===== config.mk =====
export PLATFORM = ihp-sg13g2
export DESIGN_NAME = instr_queue_flat
export DESIGN_NICKNAME = d
export VERILOG_FILES = /design/src/rtl/instr_queue_if.sv /design/src/rtl/instr_queue.sv /design/src/flat_wrapper.sv
export SDC_FILE = /design/constraint.sdc
export NUM_CORES = 1
export LEC_CHECK = 0
export BUFFER_PORTS_ARGS = -buffer_cell sg13g2_buf_1
export CORE_MARGIN = 20
export CORE_UTILIZATION = 25
export DETAILED_ROUTE_END_ITERATION = 12
export PLACE_DENSITY = 0.43
export REMOVE_ABC_BUFFERS = 1
export SLEW_MARGIN = 25
export SYNTH_ARGS = -nofsm -noshare
export SYNTH_HDL_FRONTEND = slang
export SYNTH_SLANG_ARGS = --single-unit

===== constraint.sdc =====
create_clock -name iClk -period 2.7 [get_ports iClk]
set_input_delay 0.135 -clock iClk [delete_from_list [all_inputs] [get_ports iClk]]
set_output_delay 0.135 -clock iClk [all_outputs]
set_load 0.03 [all_outputs]

===== src/rtl/instr_queue_if.sv =====
// Handshake bundle between the bus unit / decoder and the instruction byte queue.
// The master side drives fetch words and pops; the slave side is the queue itself.
interface instr_queue_if #(parameter int DEPTH = 8);
  logic                   iFlush;
  logic [15:0]            iFlushIP;
  logic                   iWrValid;
  logic [15:0]            iWrData;
  logic                   iWrOdd;
  logic                   oWrReady;
  logic [47:0]            oWin;
  logic [$clog2(DEPTH):0] oCount;
  logic                   iPop;
  logic [2:0]             iPopLen;
  logic                   oPopErr;
  logic [15:0]            oIP;

  modport master (
    output iFlush, iFlushIP, iWrValid, iWrData, iWrOdd, iPop, iPopLen,
    input  oWrReady, oWin, oCount, oPopErr, oIP
  );

  modport slave (
    input  iFlush, iFlushIP, iWrValid, iWrData, iWrOdd, iPop, iPopLen,
    output oWrReady, oWin, oCount, oPopErr, oIP
  );
endinterface


===== src/rtl/instr_queue.sv =====
// Prefetch byte queue: circular byte store fed by 16-bit fetch words, presenting a
// six-byte head window to the length decoder and retiring decoded lengths.
module instr_queue #(
  parameter int DEPTH = 8
) (
  input logic          iClk,
  input logic          iRst,
  instr_queue_if.slave q
);
  localparam int AW = $clog2(DEPTH);
  localparam int CW = AW + 1;

  logic [7:0]    store [DEPTH];
  logic [AW-1:0] rdPtr;
  logic [AW-1:0] wrPtr;
  logic [CW-1:0] count;
  logic [15:0]   ip;
  logic          popErr;

  logic          pushTake;
  logic          popLegal;
  logic          popBad;
  logic [CW-1:0] pushLen;
  logic [CW-1:0] popLen;

  always_comb begin
    pushLen  = q.iWrOdd ? CW'(1) : CW'(2);
    popLen   = CW'(q.iPopLen);
    pushTake = q.iWrValid && q.oWrReady;
    popLegal = q.iPop && (q.iPopLen != 3'd0) && (popLen <= count);
    popBad   = q.iPop && !popLegal;
  end

  always_ff @(posedge iClk or posedge iRst) begin
    if (iRst) begin
      rdPtr  <= '0;
      wrPtr  <= '0;
      count  <= '0;
      ip     <= 16'h0000;
      popErr <= 1'b0;
      for (int i = 0; i < DEPTH; i++) store[i] <= 8'h00;
    end else if (q.iFlush) begin
      // Flush wins over any concurrent push or pop and never reports a pop error.
      rdPtr  <= '0;
      wrPtr  <= '0;
      count  <= '0;
      ip     <= q.iFlushIP;
      popErr <= 1'b0;
    end else begin
      popErr <= popBad;
      if (pushTake) begin
        if (q.iWrOdd) begin
          store[wrPtr] <= q.iWrData[15:8];
        end else begin
          store[wrPtr]            <= q.iWrData[7:0];
          store[wrPtr + AW'(1)]   <= q.iWrData[15:8];
        end
        wrPtr <= wrPtr + AW'(pushLen);
      end
      if (popLegal) begin
        rdPtr <= rdPtr + AW'(q.iPopLen);
        ip    <= ip + 16'(q.iPopLen);
      end
      count <= count - (popLegal ? popLen : '0) + (pushTake ? pushLen : '0);
    end
  end

  // Window wraps through the store by plain pointer overflow.
  always_comb begin
    q.oWin = '0;
    for (int k = 0; k < 6; k++) q.oWin[k*8 +: 8] = store[rdPtr + AW'(k)];
  end

  assign q.oWrReady = (count <= CW'(DEPTH - 2));
  assign q.oCount   = count;
  assign q.oIP      = ip;
  assign q.oPopErr  = popErr;
endmodule


===== src/flat_wrapper.sv =====
// flat-port wrapper written by rule: the top's interface ports become plain ports
module instr_queue_flat 
#(
  parameter int DEPTH = 8
)
  (iClk, iRst, q_iFlush, q_iFlushIP, q_iWrValid, q_iWrData, q_iWrOdd, q_iPop, q_iPopLen, q_oWrReady, q_oWin, q_oCount, q_oPopErr, q_oIP);
  instr_queue_if #(.DEPTH(DEPTH)) q_i ();
  input logic iClk;
  input logic iRst;
  input wire logic [$bits(q_i.iFlush)-1:0] q_iFlush;
  input wire logic [$bits(q_i.iFlushIP)-1:0] q_iFlushIP;
  input wire logic [$bits(q_i.iWrValid)-1:0] q_iWrValid;
  input wire logic [$bits(q_i.iWrData)-1:0] q_iWrData;
  input wire logic [$bits(q_i.iWrOdd)-1:0] q_iWrOdd;
  input wire logic [$bits(q_i.iPop)-1:0] q_iPop;
  input wire logic [$bits(q_i.iPopLen)-1:0] q_iPopLen;
  output wire logic [$bits(q_i.oWrReady)-1:0] q_oWrReady;
  output wire logic [$bits(q_i.oWin)-1:0] q_oWin;
  output wire logic [$bits(q_i.oCount)-1:0] q_oCount;
  output wire logic [$bits(q_i.oPopErr)-1:0] q_oPopErr;
  output wire logic [$bits(q_i.oIP)-1:0] q_oIP;
  assign q_i.iFlush = q_iFlush;
  assign q_i.iFlushIP = q_iFlushIP;
  assign q_i.iWrValid = q_iWrValid;
  assign q_i.iWrData = q_iWrData;
  assign q_i.iWrOdd = q_iWrOdd;
  assign q_i.iPop = q_iPop;
  assign q_i.iPopLen = q_iPopLen;
  assign q_oWrReady = q_i.oWrReady;
  assign q_oWin = q_i.oWin;
  assign q_oCount = q_i.oCount;
  assign q_oPopErr = q_i.oPopErr;
  assign q_oIP = q_i.oIP;
  instr_queue #(.DEPTH(DEPTH)) u_core (.iClk(iClk), .iRst(iRst), .q(q_i));
endmodule

==> impl_metrics.ini, run 1 <==
[outcome]
run_status = finished with violations
violations = fanout limit

[run]
max_cap_violations = 0

[logic_synthesis]
ys_ff_latch = 91
avgSynthCellArea_um2 = 18.3
synth_most_common_cell = mux2_1
yosys-top-cells-area = dfrbpq_1 36%, mux4_1 16%, mux2_1 14%
synthCells = 668
synth_top_area_share_pct = 36.5
synth_warnings = 1
synth_top_area_cell = dfrbpq_1
yosysSeqAreaShare_pct = 36.5
ys_top_cells_by_count = 94 x mux2_1, 91 x dfrbpq_1, 91 x nand2_1
yosys_most_used_dff = dfrbpq_1
netlist_area_um2 = 12200
synth.distinct_cells = 37

[die]
core_area_um2 = 47600
taps = 0
ios = 111
die_x_um = 261
rows = 57
initial_core_util_pct = 25.7
die-area_um2 = 68200
chipHeight_um = 261

[worst_setup_path]
cp_cell_sequence = buf_2, buf_1, buf_1, mux4_1, mux2_1, buf_1
crit_slowest_cell = dfrbpq_1
reg2reg_from = u_core.wrPtr[1]$_DFFE_PP0P_
end_kind = output port
reg2reg_slack_ns = 1.14
reg2regPathDepth = 5
rr_endpoint = u_core.store[3]$_DFFE_PP0P_
slowest_delay_ns = 0.34
cp_max_fo = 8
critical_path.startpoint_type = register
cp.arrival_ns = 1.94
worstPathRequired_ns = 2.57
crit_path_frequent_cell = buf_1
path_class = register to output port

[global_route]
grt_max_degree = 17
grt_antenna_before_repair = 0
grt_pass1_wl_um = 44400
first_global_vias = 6097
grt_use_total_pct = 5.74
grt_overflow_total = 0

[worst_hold_path]
hold_path_class = input pin to register
min_path_cells = 2
holdCritStartpoint = q_iFlushIP[2]
worst_hold_path.endpoint = u_core.q.oIP[2]$_DFFE_PP0P_

[route]
wire_per_inst_um = 35.7
avgViaCountPerCell = 6.69
first_pass_iters = 4
vias = 5556
drc = 0
drtIter0Drc = 215
wl_metal4_um = 456
wl_um = 29700
dr_wl_metal3_um = 14900
antenna_left = 0
routedLengthmetal2_um = 14300

[layout]
stdcell_area_um2 = 13900
finalNetCount = 868
stdcell_count = 830
diodes = 0
area_growth_syn_to_layout_pct = 14.1
drive_gt1_share_pct = 4.34
final_core_util_pct = 29.3

[timing]
final-hold-violation-count = 0
hold_ws_ns = 0.0269
fanout_violations = 1
fin_skew_ns = 0.00486
slew_violations = 0
final.period_utilization_pct = 76.7
relSlewSlack_pct = 78.6
max_slew.worst_pin.slew_ns = 0.535
setup-tns-final_ns = 0
worst_slack_ns = 0.629
period_minus_slack_ns = 2.07
grt_setup_unrepaired = false
setup_viol = 0
max_freq_mhz = 483

[clocking]
postCtsHoldBufs = 15
numCtsBuffers = 17
clk_pin_slew_ns = 0.03
postCtsSetupBuffers = 0
cts_buffer_depth = 2
post_cts_resized = 0
clock_sinks = 91
cts_tree = done
htreeDepth = 4
root_buffer = buf_8
clk_latency_ns = 0.30

[placed_design]
dp_cells = 793
placement.io_buffers = 110
gp_congestion = 0.560
place_area_um2 = 12900
post-place-ws_ns = 0.923
hpwl_um = 23100

[power]
peakVddDrop_uv = 16600
power.density_nw_per_um2 = 424
power.total_mw = 5.90
p_leak_nw = 2170
## placed cells by master (no fill, tap or decap), types with 2 or more instances in the layout
cell,netlist,final
buf_1,25,184
mux2_1,94,94
nand2_1,91,91
dfrbpq_1,91,91
o21ai_1,81,81
mux4_1,50,50
a22oi_1,37,37
nor2_1,33,33
xor2_1,16,16
buf_16,1,16
inv_1,10,15
xnor2_1,15,15
dlygate4sd3_1,0,15
nor2b_1,14,14
nand3_1,12,12
a21oi_1,8,8
nor3_1,6,6
nor3_2,6,6
and2_1,5,5
nand2b_1,5,5
and4_1,4,4
a21o_1,4,4
nor2_2,3,3
and3_1,3,3
or2_1,3,3
nand4_1,3,3
a221oi_1,3,3
buf_2,24,3
nand2b_2,2,2
## sequential cells by signal (all words and copies together), names as in the netlist
register / cells
u_core.q.oIP: 16
u_core.q.oPopErr: 1
u_core.q.oCount: 4
u_core.store: 64
u_core.wrPtr: 3
u_core.rdPtr: 3
## worst max-delay path, delay by kind of cell, from the launching register on
| family | cells | cell delay [ns] |
|---|---|---|
| flops | 1 | 0.34 |
| mux | 2 | 0.43 |
| buf+inv | 4 | 0.87 |
## worst max-delay path by stage
stage | start | end | slack, ns | depth (start not counted)
floorplan | u_core.rdPtr[0]$_DFFE_PP0P_ | q_oWin[10] | -0.35 | 3
global placement | u_core.rdPtr[0]$_DFFE_PP0P_ | q_oWin[9] | 0.95 | 6
detailed placement | u_core.rdPtr[0]$_DFFE_PP0P_ | q_oWin[1] | 0.92 | 6
CTS | u_core.rdPtr[0]$_DFFE_PP0P_ | q_oWin[4] | 0.59 | 6
global route | u_core.rdPtr[0]$_DFFE_PP0P_ | q_oWin[7] | 0.50 | 7
finish | u_core.rdPtr[0]$_DFFE_PP0P_ | q_oWin[4] | 0.63 | 6
## kinds of logic (layout without fill, tap and decap cells)
group,after synthesis,after routing,share of synthesized area (%)
compound gates,134,134,10.8
xor+xnor,31,31,3.68
buf+inv,73,235,5.94
flops,91,91,36.5
mux,144,144,29.6
simple gates,195,195,13.5
## area by class of cell
cell class,instances,area (um2)
Clock buffer,17,749
Clock inverter,5,27.2
Fill cell,3176,33600
Inverter,11,61.7
Multi-Input combinational cell,504,7030
Sequential cell,91,4460
Timing Repair Buffer,202,1610
## metal layers
layer   vias to the layer above  share of wire (%)  GRT usage [%]
Metal1                     2882                  -              -
Metal2                     2604                 48           12.6
Metal3                       70                 50           10.5
Metal4                        0                1.5         0.0695
Metal5                        -                  0              0
## power breakdown
group          internal (mW)  switching, mW
sequential              2.23          0.273
combinational           1.01           1.06
clock                  0.892          0.443
Power figures use the tool's default switching activity.
==> run 2, diff against run 1 <==
- ABC_AREA: not set -> 1
- PLACE_DENSITY: 0.43 -> 0.44
- clock period: 2.7 -> 1.7 ns (I/O delays scaled with it)
==> impl_metrics.ini, run 2 <==
[outcome]
violations = fanout limit
run_status = finished with violations

[worst_setup_path]
critical_path.startpoint_type = register
cp.arrival_ns = 1.80
reg2reg_slack_ns = 0.09
worstPathRequired_ns = 1.89
end_kind = register
cpLargestDelayFamily = simple AND/OR/NAND/NOR gates
path_buf_inv = 0
path_class = register to register
cp_cell_sequence = nand2_2, o21ai_1, nand2_2, nand2_2, nand4_1, nor3_2, nand4_1, nor3_2, nand3_1, nand2_1, nand3_1, nand2_1, nand2_2
slowest_delay_ns = 0.21
cp_max_fo = 4
crit_slowest_cell = dfrbpq_2
crit_path_frequent_cell = nand2_2

[power]
power.total_mw = 11.6
peakVddDrop_uv = 13100
power.density_nw_per_um2 = 725
p_leak_nw = 2320

[route]
wire_per_inst_um = 28.5
routedLengthmetal2_um = 18500
vias = 8085
dr.max_layer_used = Metal4
wl_um = 38900
dr_wl_metal3_um = 19700
wl_metal4_um = 650
drc = 0
first_pass_iters = 5
antenna_left = 0
avgViaCountPerCell = 5.93
drtIter0Drc = 401

[timing]
final-hold-violation-count = 0
setup-tns-final_ns = 0
max_freq_mhz = 620
period_minus_slack_ns = 1.61
relSlewSlack_pct = 77.6
final.period_utilization_pct = 94.8
fanout_violations = 1
max_slew.worst_pin.slew_ns = 0.562
fin_skew_ns = 0.00631
setup_viol = 0
slew_violations = 0
grt_setup_unrepaired = true

[logic_synthesis]
synth_most_common_cell = nand2_1
synth_top_area_share_pct = 33.3
synth_warnings = 1
yosys_most_used_dff = dfrbpq_1
netlist_area_um2 = 13400
ys_top_cells_by_count = 266 x nand2_1, 222 x o21ai_1, 122 x inv_1
ys_ff_latch = 91
avgSynthCellArea_um2 = 11.7
synthCells = 1140
yosys-top-cells-area = dfrbpq_1 33%, o21ai_1 15%, nand2_1 14%
synth_top_area_cell = dfrbpq_1
yosysSeqAreaShare_pct = 33.3
synth.distinct_cells = 27

[die]
initial_core_util_pct = 25.6
rows = 60
die-area_um2 = 73700
ios = 111
die_x_um = 271
core_area_um2 = 52400
taps = 0
chipHeight_um = 271

[layout]
diodes = 0
drive_gt1_share_pct = 6.82
nFillCells = 3676
finalNetCount = 1402
final_core_util_pct = 30.5
area_growth_syn_to_layout_pct = 19.4
largest_reg_flops = 64
final_common_cell = nand2_1
largest-register = u_core.store
layout_common_cells = 265 x nand2_1, 222 x o21ai_1, 214 x buf_1
stdcell_area_um2 = 16000

[clocking]
cts_tree = done
root_buffer = buf_8
cts_buffer_depth = 2
clk_pin_slew_ns = 0.03
numCtsBuffers = 17
clk_latency_ns = 0.30
clock_sinks = 91
htreeDepth = 4

[global_route]
grt_pass1_wl_um = 57000
grt_overflow_total = 0
grt_use_total_pct = 6.92
first_global_vias = 8041
grt_max_degree = 17
grt_antenna_before_repair = 0

[placed_design]
hpwl_um = 31500
place_area_um2 = 14800
gp_congestion = 0.535
placement.io_buffers = 110

[worst_hold_path]
hold_path_class = input pin to register

[run]
max_cap_violations = 0
run 2: through the flow:
step / setup slack, ns / instances / hold slack, ns
final: 0.0876 / 1364 / 0.0480
after global routing: -0.0361 / 1364 / 0.0537
after CTS: 0.00178 / 1359 / 0.0224
after detailed placement: 0.0520 / 1321 / 0.252
after global placement: 0.0796 / 1321 / 0.253
after floorplan: -2.11 / 1052 / 0.144
run 2: area by class of cell:
cell class,count,area (um2),share of cell area [%]
multi-input combinational,838,7600,47.5
sequential,91,4460,27.9
timing repair buffer,290,2480,15.5
clock buffer,17,749,4.68
inverter,123,675,4.22
clock inverter,5,27.2,0.170
run 2: final timing paths:
kind,start,end,cells after the start
max,u_core.q.oIP[0]$_DFFE_PP0P_,u_core.q.oIP[15]$_DFFE_PP0P_,13
min,q_iFlushIP[15],u_core.q.oIP[15]$_DFFE_PP0P_,5
max reg2reg,u_core.q.oIP[0]$_DFFE_PP0P_,u_core.q.oIP[15]$_DFFE_PP0P_,13
min reg2reg,u_core.store[22]$_DFFE_PP0P_,u_core.store[22]$_DFFE_PP0P_,2
max in group asynchronous,iRst,u_core.q.oIP[14]$_DFFE_PP0P_,4
min in group asynchronous,iRst,u_core.store[32]$_DFFE_PP0P_,3
run 2: cells by family (layout without fill, tap and decap cells):
family	Yosys count	after routing	share of synthesized area, %
simple gates	430	430	24.8
mux	38	38	5.15
flops	91	91	33.3
compound gates	352	352	24.8
buf+inv	211	435	10.1
xor+xnor	18	18	1.95
run 2: what timing repair did:
item,CTS,global route
gates resized for setup,6,43
setup buffers,0,5
endpoints found under the hold margin,16,0
setup endpoints to repair,29,50
pin swaps,0,7
hold buffers,16,0
run 2: layer usage:
metal   track usage, %  up-vias
Metal2            15.2     3688
Metal3            12.7      109
Metal5               0        -
Metal4               0        0
Metal1               -     4288
run 2: power breakdown:
group          total [mW]  internal [mW]  switching [mW]
sequential           4.23           3.92           0.305
combinational        5.26           1.85            3.41
clock                2.11           1.42           0.687
total                11.6           7.19            4.40
run 2: worst register-to-register path: cells and delay by family (launching register included):
kind | cells | stage delay [ns]
compound gates | 1 | 0.14
simple gates | 12 | 1.15
flops | 1 | 0.21
